### src/rtl/msg_proto_pkg.sv
`default_nettype none
// ============================================================================
//  Module   : msg_proto_pkg
//  Desc     : Shared constants and state encoding for the 16-bit word message
//             protocol (tx framer and rx parser).
//  Revision : 1.0  initial release
// ============================================================================
package msg_proto_pkg;

    localparam logic [15:0] C_PREFIX          = 16'h55AA;
    localparam int          C_CMD_HAS_LEN_BIT = 0;
    localparam int          C_CMD_HAS_CHK_BIT = 1;
    localparam logic [15:0] C_CMD_EXIT        = 16'hFF00;

    typedef enum logic [2:0] {
        ST_IDLE   = 3'd0,
        ST_PREFIX = 3'd1,
        ST_CMD    = 3'd2,
        ST_LEN    = 3'd3,
        ST_DATA   = 3'd4,
        ST_CHK    = 3'd5
    } msg_state_t;

endpackage
`default_nettype wire

### src/rtl/msg_chksum_acc.sv
`default_nettype none
// ============================================================================
//  Module   : msg_chksum_acc
//  Desc     : 16-bit wrapping sum with synchronous clear and add-enable.
//  Revision : 1.0  initial release
// ============================================================================
module msg_chksum_acc (
    input  logic        clk,
    input  logic        rst_n,
    input  logic        i_clr,
    input  logic        i_add,
    input  logic [15:0] i_val,
    output logic [15:0] o_sum
);

    logic [15:0] r_sum;

    always_ff @(posedge clk or negedge rst_n) begin
        if (!rst_n) begin
            r_sum <= '0;
        end else if (i_clr) begin
            r_sum <= '0;
        end else if (i_add) begin
            r_sum <= r_sum + i_val;
        end
    end

    assign o_sum = r_sum;

endmodule
`default_nettype wire

### src/rtl/msg_framer_tx.sv
`default_nettype none
// ============================================================================
//  Module   : msg_framer_tx
//  Desc     : Transmit framer: prefix, cod_cmd, optional len, payload, optional
//             checksum (checksum only when MSG_FRAMER_CHKSUM_EN is defined).
//  Revision : 1.0  initial release
// ============================================================================
module msg_framer_tx
    import msg_proto_pkg::*;
#(
    parameter logic [15:0] PREFIX = C_PREFIX,
    parameter int          LEN_W  = 8
) (
    input  logic             TX_CLK,
    input  logic             RST,
    input  logic             START,
    input  logic [15:0]      CMD_IN,
    input  logic [LEN_W-1:0] LEN_IN,
    input  logic [15:0]      FIFO_Q,
    input  logic             FIFO_EMPTY,
    output logic             RD_REQ,
    input  logic             TX_RDY,
    output logic [15:0]      P_DATA_OUT,
    output logic             P_ENA_OUT,
    output logic             BUSY,
    output logic             DONE,
    output logic [7:0]       MSG_CNT
);

    msg_state_t       r_state;
    msg_state_t       w_state_nxt;
    logic [15:0]      r_cmd;
    logic [LEN_W-1:0] r_len;
    logic [LEN_W-1:0] r_cnt;
    logic [15:0]      r_data;
    logic             r_ena;
    logic             r_busy;
    logic             r_done;
    logic [7:0]       r_msg_cnt;

    logic             w_emit;
    logic             w_last;
    logic             w_accept;
    logic [15:0]      w_word;
    logic [15:0]      w_cmd_lat;
    logic [15:0]      w_chk_word;
    logic             w_has_len;
    logic             w_has_chk;
    logic             w_has_data;
    logic             w_data_last;

`ifdef MSG_FRAMER_CHKSUM_EN
    assign w_cmd_lat = CMD_IN;
    assign w_has_chk = r_cmd[C_CMD_HAS_CHK_BIT];

    msg_chksum_acc u_chksum (
        .clk   (TX_CLK),
        .rst_n (RST),
        .i_clr (w_accept),
        .i_add (w_emit && (r_state == ST_CMD || r_state == ST_LEN || r_state == ST_DATA)),
        .i_val (w_word),
        .o_sum (w_chk_word)
    );
`else
    // Without a checksum the receiver must never be told to expect one.
    assign w_cmd_lat  = CMD_IN & ~(16'd1 << C_CMD_HAS_CHK_BIT);
    assign w_has_chk  = 1'b0;
    assign w_chk_word = 16'h0000;
`endif

    assign w_accept    = (r_state == ST_IDLE) && START;
    assign w_has_len   = r_cmd[C_CMD_HAS_LEN_BIT];
    assign w_has_data  = (r_len != '0);
    assign w_data_last = (r_cnt == r_len - LEN_W'(1));
    assign RD_REQ      = (r_state == ST_DATA) && TX_RDY && !FIFO_EMPTY;

    always_ff @(posedge TX_CLK or negedge RST) begin
        if (!RST) begin
            r_state <= ST_IDLE;
        end else begin
            r_state <= w_state_nxt;
        end
    end

    always_comb begin
        w_state_nxt = r_state;
        w_word      = '0;
        w_emit      = 1'b0;
        w_last      = 1'b0;
        case (r_state)
            ST_IDLE: begin
                if (START) w_state_nxt = ST_PREFIX;
            end
            ST_PREFIX: begin
                w_emit = TX_RDY;
                w_word = PREFIX;
                if (w_emit) w_state_nxt = ST_CMD;
            end
            ST_CMD: begin
                w_emit = TX_RDY;
                w_word = r_cmd;
                if (w_emit) begin
                    if (w_has_len)       w_state_nxt = ST_LEN;
                    else if (w_has_data) w_state_nxt = ST_DATA;
                    else if (w_has_chk)  w_state_nxt = ST_CHK;
                    else                 w_last      = 1'b1;
                end
            end
            ST_LEN: begin
                w_emit = TX_RDY;
                w_word = 16'(r_len);
                if (w_emit) begin
                    if (w_has_data)      w_state_nxt = ST_DATA;
                    else if (w_has_chk)  w_state_nxt = ST_CHK;
                    else                 w_last      = 1'b1;
                end
            end
            ST_DATA: begin
                w_emit = TX_RDY && !FIFO_EMPTY;
                w_word = FIFO_Q;
                if (w_emit && w_data_last) begin
                    if (w_has_chk) w_state_nxt = ST_CHK;
                    else           w_last      = 1'b1;
                end
            end
            ST_CHK: begin
                w_emit = TX_RDY;
                w_word = w_chk_word;
                if (w_emit) w_last = 1'b1;
            end
            default: w_state_nxt = ST_IDLE;
        endcase
        if (w_last) w_state_nxt = ST_IDLE;
    end

    always_ff @(posedge TX_CLK or negedge RST) begin
        if (!RST) begin
            r_cmd     <= '0;
            r_len     <= '0;
            r_cnt     <= '0;
            r_data    <= '0;
            r_ena     <= 1'b0;
            r_busy    <= 1'b0;
            r_done    <= 1'b0;
            r_msg_cnt <= '0;
        end else begin
            r_ena  <= w_emit;
            r_done <= w_last;
            if (w_emit) r_data <= w_word;
            if (w_accept) begin
                r_cmd  <= w_cmd_lat;
                r_len  <= LEN_IN;
                r_cnt  <= '0;
                r_busy <= 1'b1;
            end
            if (r_state == ST_DATA && w_emit) r_cnt <= r_cnt + LEN_W'(1);
            if (w_last) begin
                r_busy    <= 1'b0;
                r_msg_cnt <= r_msg_cnt + 8'd1;
            end
        end
    end

    assign P_DATA_OUT = r_data;
    assign P_ENA_OUT  = r_ena;
    assign BUSY       = r_busy;
    assign DONE       = r_done;
    assign MSG_CNT    = r_msg_cnt;

endmodule
`default_nettype wire
### config.mk
export PLATFORM = ihp-sg13g2
export DESIGN_NAME = msg_framer_tx
export DESIGN_NICKNAME = d
export VERILOG_FILES = /design/src/rtl/msg_proto_pkg.sv /design/src/rtl/msg_chksum_acc.sv /design/src/rtl/msg_framer_tx.sv
export SDC_FILE = /design/constraint.sdc
export NUM_CORES = 1
export LEC_CHECK = 0
export BUFFER_PORTS_ARGS = -buffer_cell sg13g2_buf_2
export CAP_MARGIN = 0
export CORE_UTILIZATION = 25
export CTS_BUF_LIST = sg13g2_buf_4
export DETAILED_ROUTE_END_ITERATION = 12
export SYNTH_ARGS = -nofsm -noshare
export SYNTH_HDL_FRONTEND = slang
export SYNTH_SLANG_ARGS = --single-unit
### constraint.sdc
create_clock -name TX_CLK -period 1.9 [get_ports TX_CLK]
set_input_delay 0.19 -clock TX_CLK [delete_from_list [all_inputs] [get_ports TX_CLK]]
set_output_delay 0.19 -clock TX_CLK [all_outputs]
set_load 0.01 [all_outputs]
### ihp-sg13g2_excerpts/config.mk
# Excerpt of ihp-sg13g2/config.mk
# The design's config.mk overrides what is set with ?=.
export DONT_USE_CELLS += \
sg13g2_lgcp_1 \
sg13g2_sighold \
sg13g2_slgcp_1 \
sg13g2_dfrbp_2
export MIN_ROUTING_LAYER    ?= Metal2
export MAX_ROUTING_LAYER    ?= Metal5
### ihp-sg13g2_excerpts/tech.lef
# Excerpt of ihp-sg13g2/lef/sg13g2_tech.lef
LAYER Metal2
  TYPE ROUTING ;
  DIRECTION VERTICAL ;
  PITCH 0.48 ;
  WIDTH 0.20 ;
END Metal2
LAYER Metal3
  TYPE ROUTING ;
  DIRECTION HORIZONTAL ;
  PITCH 0.42 ;
  WIDTH 0.20 ;
END Metal3
LAYER Metal4
  TYPE ROUTING ;
  DIRECTION VERTICAL ;
  PITCH 0.48 ;
  WIDTH 0.20 ;
END Metal4
LAYER Metal5
  TYPE ROUTING ;
  DIRECTION HORIZONTAL ;
  PITCH 0.42 ;
  WIDTH 0.20 ;
END Metal5
# Excerpt of ihp-sg13g2/lef/sg13g2_stdcell.lef
SITE CoreSite
  CLASS CORE ;
  SIZE 0.48 BY 3.78 ;
END CoreSite
### ihp-sg13g2_excerpts/setRC.tcl
# Excerpt of ihp-sg13g2/setRC.tcl
# kohm/um and pF/um, for estimates until the routed wires are extracted.
set_layer_rc -layer Metal2 -resistance 2.53519E-03 -capacitance 1.69121E-04
set_layer_rc -layer Metal3 -resistance 1.54329E-03 -capacitance 1.82832E-04
set_layer_rc -layer Metal4 -resistance 6.31424E-04 -capacitance 1.66454E-04
set_layer_rc -layer Metal5 -resistance 6.84051E-04 -capacitance 8.57431E-05
set_wire_rc -signal -resistance 2.07259E-03 -capacitance 1.73072E-04
set_wire_rc -clock -resistance 2.48603E-03 -capacitance 1.44812E-04
### ihp-sg13g2_excerpts/cells.lib
/* Excerpt of the cell library that the flow read, with its values unchanged. It holds, for a
   selection of cell families, the type with the most instances after synthesis (run 1). It also
   covers part of the worst setup path after synthesis (run 1). Delay tables are given for some arcs
   of that path. Where several tables fit an arc's edges, the slowest sets its delay; tables that
   set no delay on this path are left out. Further tables are examples, with their first few index
   points only. Other cells, attributes and tables are omitted. */
/* ihp-sg13g2/lib/sg13g2_stdcell_typ_1p20V_25C.lib */
library (sg13g2_stdcell_typ_1p20V_25C) {
  delay_model : table_lookup;
  capacitive_load_unit (1,pf);
  leakage_power_unit : "1pW";
  time_unit : "1ns";
  voltage_unit : "1V";
  nom_temperature : 25;
  nom_voltage : 1.2;
  operating_conditions (sg13g2_stdcell_typ_1p20V_25C) {
    process : 1;
    temperature : 25;
    voltage : 1.2;
  }
  power_lut_template (POWER_7x7ds1) {
    variable_1 : input_transition_time;
    variable_2 : total_output_net_capacitance;
  }
  lu_table_template (TIMING_DELAY_7x7ds1) {
    variable_1 : input_net_transition;
    variable_2 : total_output_net_capacitance;
  }
  power_lut_template (passive_POWER_7x1ds1) {
    variable_1 : input_transition_time;
  }
  cell (sg13g2_a21oi_1) {
    area : 9.072;
    cell_leakage_power : 114.477;
    pin (Y) {
      direction : "output";
      function : "!((A1*A2)+B1)";
    }
    pin (A1) {
      direction : "input";
      capacitance : 0.00301392;
    }
    pin (A2) {
      direction : "input";
      capacitance : 0.00304949;
    }
    pin (B1) {
      direction : "input";
      capacitance : 0.00287829;
    }
  }
  cell (sg13g2_a22oi_1) {
    area : 10.8486;
    pin (Y) {
      direction : "output";
      function : "!((A1*A2)+(B1*B2))";
      timing () {
        related_pin : "B2";
        timing_sense : negative_unate;
        timing_type : combinational;
        when : "(A1 * !A2)";
        cell_fall (TIMING_DELAY_7x7ds1) {
          index_1 ("0.0186, 0.0966, 0.174, 0.3294, 0.6408, 1.263, 2.5074");
          index_2 ("0.001, 0.0234, 0.039, 0.0648, 0.108, 0.18, 0.3");
          values ( \
            "0.0346027, 0.128508, 0.192537, 0.297978, 0.474808, 0.768829, 1.25867", \
            "0.0598503, 0.170419, 0.23514, 0.340913, 0.517417, 0.811947, 1.30177", \
            "0.0741788, 0.206527, 0.275347, 0.382694, 0.559502, 0.853616, 1.34394", \
            "0.0935818, 0.263053, 0.343488, 0.461037, 0.642365, 0.936887, 1.42612", \
            "0.1207, 0.346919, 0.449692, 0.590871, 0.795374, 1.10384, 1.59528", \
            "0.156251, 0.466003, 0.601299, 0.786018, 1.0386, 1.39681, 1.92503", \
            "0.202641, 0.623543, 0.812434, 1.06019, 1.39482, 1.84742, 2.47895" \
          );
        }
      }
    }
    pin (A1) {
      direction : "input";
      capacitance : 0.00310361;
    }
    pin (A2) {
      direction : "input";
      capacitance : 0.00309569;
    }
    pin (B1) {
      direction : "input";
      capacitance : 0.00303787;
    }
    pin (B2) {
      direction : "input";
      capacitance : 0.00301539;
    }
  }
  cell (sg13g2_dfrbpq_1) {
    area : 48.9888;
    cell_leakage_power : 510.516;
    pin (Q) {
      direction : "output";
      function : "IQ";
    }
    pin (CLK) {
      direction : "input";
      capacitance : 0.00276968;
      internal_power () {
        rise_power (passive_POWER_7x1ds1) {
          index_1 ("0.0186, 0.0966");
          values ( \
            "0.0110468, 0.0106605" \
          );
        }
      }
    }
    pin (D) {
      direction : "input";
      capacitance : 0.00141962;
    }
    pin (RESET_B) {
      direction : "input";
      capacitance : 0.00508666;
    }
    ff (IQ,IQN) {
      clear : "RESET_B'";
      clocked_on : "CLK";
      next_state : "D";
    }
  }
  cell (sg13g2_mux2_1) {
    area : 18.144;
    cell_leakage_power : 246.339;
    pin (X) {
      direction : "output";
      function : "(!S*A0)+(S*A1)";
      internal_power () {
        related_pin : "S";
        rise_power (POWER_7x7ds1) {
          index_1 ("0.0186, 0.0966, 0.174");
          index_2 ("0.001, 0.0234, 0.039");
          values ( \
            "0.00907677, 0.00945737, 0.00948487", \
            "0.00898543, 0.00934673, 0.00940513", \
            "0.00895423, 0.00924473, 0.00930633" \
          );
        }
      }
    }
    pin (A0) {
      direction : "input";
      capacitance : 0.00278055;
    }
    pin (A1) {
      direction : "input";
      capacitance : 0.00288461;
    }
    pin (S) {
      direction : "input";
      capacitance : 0.00505031;
    }
  }
  cell (sg13g2_nand2_1) {
    area : 7.2576;
    cell_leakage_power : 81.2456;
    pin (Y) {
      direction : "output";
      function : "!(A*B)";
    }
    pin (A) {
      direction : "input";
      capacitance : 0.00288593;
    }
    pin (B) {
      direction : "input";
      capacitance : 0.00297812;
    }
  }
  cell (sg13g2_nor4_2) {
    area : 21.7728;
    pin (Y) {
      direction : "output";
      function : "!(A+B+C+D)";
      timing () {
        related_pin : "B";
        timing_sense : negative_unate;
        timing_type : combinational;
        cell_rise (TIMING_DELAY_7x7ds1) {
          index_1 ("0.0186, 0.0966, 0.174, 0.3294, 0.6408, 1.263, 2.5074");
          index_2 ("0.001, 0.0468, 0.078, 0.1296, 0.216, 0.36, 0.6");
          values ( \
            "0.106402, 0.381209, 0.565723, 0.870422, 1.38039, 2.23012, 3.64633", \
            "0.131772, 0.407908, 0.592791, 0.898184, 1.40872, 2.25888, 3.6756", \
            "0.148284, 0.429142, 0.614416, 0.91995, 1.43094, 2.28123, 3.69725", \
            "0.171035, 0.469407, 0.655678, 0.961455, 1.47611, 2.32276, 3.73989", \
            "0.198486, 0.541047, 0.735455, 1.04524, 1.55715, 2.40812, 3.82583", \
            "0.229612, 0.652975, 0.869757, 1.19948, 1.724, 2.5772, 3.99471", \
            "0.283305, 0.82364, 1.08197, 1.45514, 2.02385, 2.90841, 4.33699" \
          );
        }
      }
    }
    pin (A) {
      direction : "input";
      capacitance : 0.00575888;
    }
    pin (B) {
      direction : "input";
      capacitance : 0.00571716;
    }
    pin (C) {
      direction : "input";
      capacitance : 0.00567206;
    }
    pin (D) {
      direction : "input";
      capacitance : 0.00553397;
    }
  }
  cell (sg13g2_o21ai_1) {
    area : 9.072;
    cell_leakage_power : 126.64;
    pin (Y) {
      direction : "output";
      function : "!((A1+A2)*B1)";
    }
    pin (A1) {
      direction : "input";
      capacitance : 0.00337155;
    }
    pin (A2) {
      direction : "input";
      capacitance : 0.0033406;
    }
    pin (B1) {
      direction : "input";
      capacitance : 0.00320963;
    }
  }
  cell (sg13g2_or4_1) {
    area : 14.5152;
    pin (X) {
      direction : "output";
      function : "(A+B+C+D)";
      timing () {
        related_pin : "A";
        timing_sense : positive_unate;
        timing_type : combinational;
        cell_fall (TIMING_DELAY_7x7ds1) {
          index_1 ("0.0186, 0.0966, 0.174, 0.3294, 0.6408, 1.263, 2.5074");
          index_2 ("0.001, 0.0234, 0.039, 0.0648, 0.108, 0.18, 0.3");
          values ( \
            "0.186325, 0.273292, 0.314355, 0.376627, 0.47518, 0.635858, 0.90263", \
            "0.21251, 0.299456, 0.341238, 0.403, 0.501472, 0.662333, 0.928837", \
            "0.231399, 0.318971, 0.360401, 0.422785, 0.520952, 0.681753, 0.948369", \
            "0.259576, 0.349301, 0.391453, 0.454151, 0.552887, 0.713769, 0.980452", \
            "0.297874, 0.392412, 0.436033, 0.500334, 0.599201, 0.760749, 1.0277", \
            "0.342544, 0.448359, 0.494647, 0.560988, 0.661532, 0.823234, 1.09098", \
            "0.390952, 0.517973, 0.570618, 0.642783, 0.748923, 0.912335, 1.18113" \
          );
        }
      }
    }
    pin (A) {
      direction : "input";
      capacitance : 0.00258785;
    }
    pin (B) {
      direction : "input";
      capacitance : 0.00249715;
    }
    pin (C) {
      direction : "input";
      capacitance : 0.00246439;
    }
    pin (D) {
      direction : "input";
      capacitance : 0.00238229;
    }
  }
}
; The excerpt's cells in the synthesized netlist (run 1)
[synth_cells_by_type]
columns = cell_type, n, total_area_um2
row1 = dfrbpq_1, 61, 2988.3
row2 = mux2_1, 30, 544.3
row3 = o21ai_1, 30, 272.2
row4 = a21oi_1, 25, 226.8
row5 = nand2_1, 25, 181.4
row6 = a22oi_1, 15, 162.7
row7 = nor4_2, 3, 65.3
row8 = or4_1, 1, 14.5
row9 = other types (21), 107, 1023.3
row10 = total, 297, 5478.9

; Worst setup path after synthesis (run 1), arc by arc
; OpenSTA, ideal clock, no wires.
[synth_path_start]
kind = reg2reg
launch_clock_arrival_ns = 0.0000
[synth_path_arcs]
columns = cell_type, arc, edges, input_transition_ns, load_pF, cell_delay_ns, t_out_ns
row1 = dfrbpq_1, CLK -> Q, rise -> fall, 0.0000, 0.0172, 0.1850, 0.1850
row2 = or4_1, A -> X, fall -> fall, 0.0610, 0.0106, 0.2379, 0.4228
row3 = or3_1, C -> X, fall -> fall, 0.0664, 0.0056, 0.1456, 0.5684
row4 = xnor2_1, A -> Y, fall -> fall, 0.0423, 0.0057, 0.1025, 0.6709
row5 = nor4_2, B -> Y, fall -> rise, 0.0557, 0.0031, 0.1310, 0.8019
row6 = a22oi_1, B2 -> Y, rise -> fall, 0.0930, 0.0066, 0.0859, 0.8878
row7 = buf_4, A -> X, fall -> fall, 0.0757, 0.0335, 0.1126, 1.0004
row8 = nor4_2, B -> Y, fall -> rise, 0.0416, 0.0052, 0.1392, 1.1396
row9 = xor2_1, B -> X, rise -> rise, 0.1176, 0.0014, 0.1143, 1.2540
[synth_path_end]
t_arrival_ns = 1.2540
t_required_ns = 1.7765
slack_ns = 0.5225

==> flow_summary.json, run 1 <==
{
  "status": "finished, violations left",
  "violations": "max-fanout violations",
  "cts_buffers": 17,
  "syn_inst": 297,
  "max_slew_margin_pct": 85.76,
  "wire_per_inst_um": 28.47,
  "worstHoldPathType": "in2reg",
  "ys_seq_area_share_pct": 54.54,
  "syn_area_um2": 5479,
  "period_needed_ns": 1.650,
  "tightestPinTransition_ns": 0.3570,
  "cts_root_buffer": "buf_4",
  "wirelength_um": 11470,
  "clk_pin_slew_worst_paths_ns": 0.04,
  "post-route-period-util_pct": 86.85,
  "maxCapViolCount": 0,
  "core_um2": 21170,
  "gp_congestion": 0.4755,
  "fillCellCount": 1432,
  "synth_fp_nets": 342,
  "crit_type": "reg2reg",
  "cts_setup_buffers": 0,
  "grt_use_total_pct": 4.808,
  "dieArea_um2": 33510,
  "cts_hold_buf": 0,
  "synth_area_leaders": "dfrbpq_1 55%, mux2_1 9.9%, o21ai_1 5.0%",
  "dp_hpwl_um": 9075,
  "end_kind": "flip-flop",
  "syn_avg_cell_area_um2": 18.45,
  "grt_max_degree": 17,
  "rsz0062_at_grt": "false",
  "fp.dieW_um": 183.0,
  "ys_top_cells_by_count": "61 x dfrbpq_1, 30 x mux2_1, 30 x o21ai_1",
  "route.antenna.remaining_nets": 0,
  "rows": 38,
  "setup_viol": 0,
  "p_leak_nw": 943.0,
  "place.port_buffers": 71,
  "overflow": 0,
  "ir_drop_mv": 3.177,
  "p_per_area_nw_per_um2": 703.7,
  "finalClockSkew_ns": 0.006942,
  "nWellTaps": 0,
  "drc_errors": 0,
  "grt_pass1_vias": 2709,
  "h-tree-depth": 4,
  "fin_nets": 447,
  "firstDrtPassIters": 4,
  "die_y_um": 183.0,
  "r2r_slack_ns": 0.25,
  "netlist.area_leader.share_pct": 54.54,
  "grt_first_pass_wirelength_um": 17970,
  "antenna_found_initial": 0,
  "synthDistinctLibCells": 29,
  "crit_fanout": 7,
  "drive_gt1_share_pct": 23.82,
  "drtIter0Drc": 146,
  "synth_warnings": 1,
  "cts_resized": 0,
  "clock.fmax_ghz": 0.6060,
  "clkLatencyLatePin_ns": 0.28,
  "drv_fanout": 1,
  "n_antenna_cell": 0,
  "ioPinCount": 73,
  "synth-seq-cells": 61,
  "total_power_mw": 4.552,
  "initial_utilization_pct": 25.89,
  "finalHoldViolCount": 0,
  "yosysTopAreaCell": "dfrbpq_1",
  "synth_flop_cell": "dfrbpq_1",
  "drv_slew": 0,
  "crit_path_start_kind": "flip-flop",
  "arrival_ns": 1.80,
  "cts_tree": "built",
  "critPathRequiredTime_ns": 2.05,
  "syn_to_final_growth_pct": 18.05,
  "tns_ns": 0,
  "clockBufferDepth": 2,
  "vias_per_cell": 6.119,
  "final_util_pct": 30.56,
  "cts.sinks": 61,
  "post-synth-top-count-cell": "dfrbpq_1",
  "vias": 2466
}
## metrics by stage
step                instance area (um2)  worst slack, ns  instances  hold WS, ns
floorplan                          5479           0.5225        297       0.2811
global placement                   6205           0.2951        383       0.2665
detailed placement                 6205           0.2706        383       0.2686
CTS                                6468           0.2566        403      0.07893
global route                       6468           0.1372        403      0.05452
finish                             6468           0.2499        403      0.09784
## layout make-up
cell class              instances  area (um2)  share of cell area [%]
flip-flops and latches         61        2988                   46.20
multi-input cells             209        2290                   35.40
repair buffers                 99       851.0                   13.16
clock buffers                  17       246.8                   3.815
inverters                      14       76.20                   1.178
clock inverters                 3       16.33                  0.2525
## power by group
part	internal, mW	total (mW)	switching, mW
Clock	0.329	0.633	0.303
Combinational	0.631	1.26	0.630
Sequential	2.40	2.66	0.256
## worst paths after layout
| path | start | endpoint | cells past startpoint |
|---|---|---|---|
| worst max-delay path | r_len[5]$_DFFE_PN0P_ | MSG_CNT[5]$_DFFE_PN0P_ | 7 |
| worst min-delay path | LEN_IN[6] | r_len[6]$_DFFE_PN0P_ | 2 |
| worst max register to register | r_len[5]$_DFFE_PN0P_ | MSG_CNT[5]$_DFFE_PN0P_ | 7 |
| worst min register to register | MSG_CNT[7]$_DFFE_PN0P_ | MSG_CNT[7]$_DFFE_PN0P_ | 1 |
| max in group asynchronous | RST | P_DATA_OUT[6]$_DFFE_PN0P_ | 3 |
| min in group asynchronous | RST | MSG_CNT[0]$_DFFE_PN0P_ | 1 |
## sequential cells by signal, indices dropped and copies added, names as in the netlist
name / count
MSG_CNT: 8
BUSY: 1
r_len: 8
r_state: 3
r_cnt: 8
r_cmd: 15
DONE: 1
P_DATA_OUT: 16
P_ENA_OUT: 1
## cell usage in the layout, fill, tap and decap left out, drive strengths merged
| master | synthesis | routed |
|---|---|---|
| or2 | 4 | 4 |
| a21oi | 25 | 25 |
| a21o | 4 | 4 |
| or4 | 1 | 1 |
| xnor2 | 9 | 9 |
| nor4 | 5 | 5 |
| nand3 | 8 | 8 |
| and2 | 3 | 3 |
| nand2 | 26 | 26 |
| xor2 | 5 | 5 |
| or3 | 4 | 4 |
| inv | 14 | 17 |
| nand3b | 1 | 1 |
| nand2b | 5 | 5 |
| buf | 13 | 116 |
| a22oi | 15 | 15 |
| nand4 | 1 | 1 |
| nor3 | 7 | 7 |
| dfrbpq | 61 | 61 |
| o21ai | 30 | 30 |
| nor2 | 19 | 19 |
| mux2 | 31 | 31 |
| nor2b | 6 | 6 |
## kinds of logic after synthesis
logic type / synth area share, %
AO/OA/AOI/OAI: 13.00
XOR/XNOR: 3.709
buffers and inverters: 3.676
multiplexers: 10.30
flip-flops: 54.54
AND/OR/NAND/NOR: 14.77
## routing by layer
metal	global-route usage, %	wire (um)	up-vias
Metal5	0	12	-
Metal4	0.05357	219	2
Metal3	7.875	5160	45
Metal2	11.70	6080	1114
Metal1	-	-	1305
## worst max-delay path, cell delays in order (launching register included)
cell and delay (ns):
dfrbpq_1 0.23, or4_1 0.28, or3_1 0.16, xnor2_1 0.11
nor4_2 0.14, a22oi_1 0.24, nor4_1 0.23, xor2_1 0.14
Note: power is estimated with default switching activity, not from simulation.
==> run 2: changes to the inputs <==
- ABC_AREA: not set -> 1
==> run 2 against run 1 <==
Net effect: the run still ends with max-fanout violations unresolved; die area down 0.45%; utilization about the same; sequential power is 2% higher; critical path depth increased by 2; via count up 1.1%; synthesized cell count grew 9.4%; first-iteration DRC count decreased by 35%; worst hold slack got worse by 0.023 ns; cell count is 7.2% higher; fmax up 4.2%; clock skew down 0.0019 ns.
==> flow_summary.json, run 2 <==
{
  "drv_fanout": 1,
  "ys_top_cells_by_count": "61 x dfrbpq_1, 56 x nand2_1, 36 x inv_1",
  "wirelength_um": 11250,
  "violations": "max-fanout violations",
  "cp_top_family": "simple AND/OR/NAND/NOR gates",
  "drtIter0Drc": 95,
  "grt_first_pass_wirelength_um": 17350,
  "slowest_delay_ns": 0.25,
  "worstHoldPathType": "in2reg",
  "tightestPinTransition_ns": 0.3113,
  "nWellTaps": 0,
  "p_per_area_nw_per_um2": 729.3,
  "grt_pass1_vias": 2652,
  "max_slew_margin_pct": 87.58,
  "internal_power_mw": 3.449,
  "final_cell_mix": "73 x buf_2, 61 x dfrbpq_1, 56 x nand2_1, 39 x inv_1, 31 x nor2_1",
  "synthDistinctLibCells": 24,
  "crit_type": "reg2reg",
  "power.switching_mw": 1.263,
  "crit_fanout": 6,
  "fillCellCount": 1427,
  "setup_viol": 0,
  "h-tree-depth": 4,
  "timing.hold.ws_ns": 0.07528,
  "ioPinCount": 73,
  "rows": 38,
  "grt_max_degree": 17,
  "path_cells": "nor2_2 -> nand3_1 -> nor2_2 -> nand3_1 -> xnor2_1 -> xnor2_1 -> a21oi_1 -> nand4_1 -> nand2_1",
  "cts_buffers": 17,
  "status": "finished, violations left",
  "rsz0062_at_grt": "false",
  "crit_path_top_delay_cell": "dfrbpq_1",
  "firstDrtPassIters": 4,
  "fp.dieW_um": 182.6,
  "total_power_mw": 4.713,
  "route.antenna.remaining_nets": 0,
  "drv_slew": 0,
  "synth_fp_nets": 370,
  "clkLatencyLatePin_ns": 0.28,
  "cts_resized": 0,
  "end_kind": "flip-flop",
  "overflow": 0,
  "n_antenna_cell": 0,
  "cp_num_buf_inv": 0,
  "r2r-start": "r_len[1]$_DFFE_PN0P_",
  "cts_root_buffer": "buf_4",
  "synth_warnings": 1,
  "dr_wl_metal4_um": 275,
  "wire_per_inst_um": 26.03,
  "tns_ns": 0,
  "synth-seq-cells": 61,
  "power_frac_comb_pct": 29.2,
  "grt_use_total_pct": 4.716,
  "initial_utilization_pct": 25.74,
  "r2r-end": "r_state[1]$_DFFE_PN0P_",
  "metal3WireLength_um": 4721,
  "cts_setup_buffers": 0,
  "critPathRequiredTime_ns": 2.06,
  "p_leak_nw": 944.3,
  "drive_gt1_share_pct": 23.61,
  "syn_inst": 325,
  "final_common_cell": "buf_2",
  "period_needed_ns": 1.584,
  "pwr-share-seq_pct": 57.6,
  "yosysTopAreaCell": "dfrbpq_1",
  "hp-start": "LEN_IN[5]",
  "finalHoldViolCount": 0,
  "syn_to_final_growth_pct": 18.61,
  "cp-endpoint": "r_state[1]$_DFFE_PN0P_",
  "dp_hpwl_um": 9189,
  "fin_nets": 476,
  "synth_area_leaders": "dfrbpq_1 55%, nand2_1 7.5%, mux2_1 7.3%",
  "antenna_found_initial": 0,
  "finalClockSkew_ns": 0.005070,
  "die_y_um": 182.6,
  "dieArea_um2": 33350,
  "vias_per_cell": 5.769,
  "drc_errors": 0,
  "clk_pin_slew_worst_paths_ns": 0.04,
  "rr_worst_depth": 9,
  "gp_congestion": 0.5163,
  "maxCapViolCount": 0,
  "syn_area_um2": 5449,
  "largest_reg_flops": 16,
  "vias": 2492,
  "cp-startpoint": "r_len[1]$_DFFE_PN0P_",
  "ys_seq_area_share_pct": 54.85,
  "synth_flop_cell": "dfrbpq_1",
  "route.layer.metal2.wl_um": 6249,
  "cp_num_cells": 9,
  "swShare_pct": 26.80,
  "post-route-period-util_pct": 83.37,
  "cts_tree": "built",
  "post-synth-top-count-cell": "dfrbpq_1",
  "netlist.area_leader.share_pct": 54.85,
  "clockBufferDepth": 2,
  "place.port_buffers": 71,
  "clkPwrFrac_pct": 13.2,
  "crit_path_start_kind": "flip-flop",
  "ir_drop_mv": 9.713,
  "cts_hold_buf": 0,
  "clock.fmax_ghz": 0.6313,
  "syn_avg_cell_area_um2": 16.77,
  "cts.sinks": 61,
  "core_um2": 21170,
  "r2r_slack_ns": 0.32,
  "arrival_ns": 1.74
}
run 2: routing by layer:
| layer | up-vias | share of wire, % | GRT usage (%) |
|---|---|---|---|
| Metal5 | - | 0 | 0 |
| Metal4 | 0 | 2.4 | 0 |
| Metal3 | 45 | 42 | 7.201 |
| Metal2 | 1110 | 56 | 12.21 |
| Metal1 | 1337 | - | - |
run 2: area by class of cell:
type	count	area, um2	share of cell area [%]
flip-flops and latches	61	2988	46.24
multi-input cells	218	2179	33.72
repair buffers	97	836.4	12.94
clock buffers	17	246.8	3.818
inverters	36	196.0	3.032
clock inverters	3	16.33	0.2527
run 2: power groups by stage:
stage,registers (mW),clock network (mW),logic [mW]
3_3_place_gp,2.72,0,1.36
3_5_place_dp,2.74,0,1.39
2_1_floorplan,2.71,0,0.888
6_report,2.71,0.622,1.38
5_1_grt,2.77,0.696,1.55
4_1_cts,2.72,0.646,1.40
run 2: how the worst min path moves through the flow:
stage / cells after the start / slack [ns] / endpoint
after floorplan: 1 / 0.27 / r_cnt[7]$_DFFE_PN0P_
after global placement: 1 / 0.28 / MSG_CNT[2]$_DFFE_PN0P_
after detailed placement: 1 / 0.28 / MSG_CNT[6]$_DFFE_PN0P_
after CTS: 3 / 0.06 / r_len[3]$_DFFE_PN0P_
after global routing: 3 / 0.05 / r_len[3]$_DFFE_PN0P_
final: 3 / 0.08 / r_len[5]$_DFFE_PN0P_
run 2: metrics by stage:
| step | std cells | worst slack (ns) | util [%] | instance area, um2 |
|---|---|---|---|---|
| finish | 432 | 0.3160 | 30.53 | 6463 |
| global route | 432 | 0.1371 | 30.53 | 6463 |
| CTS | 432 | 0.2992 | 30.53 | 6463 |
| detailed placement | 412 | 0.3162 | 29.29 | 6200 |
| global placement | 412 | 0.3575 | 29.29 | 6200 |
| floorplan | 325 | 0.5625 | - | 5449 |
run 2: logic make-up after synthesis:
group | count (synthesis) | synth area share [%]
buffers and inverters | 46 | 5.162
xor gates and xnor gates | 13 | 3.463
and+or+nand+nor | 126 | 18.62
muxes | 23 | 7.693
DFF | 61 | 54.85
AOI/OAI and AO/OA | 56 | 10.22
run 2: worst min-delay path, stage by stage:
cell and delay, ns:
buf_2 0.06, nand2_1 0.04, o21ai_1 0.04
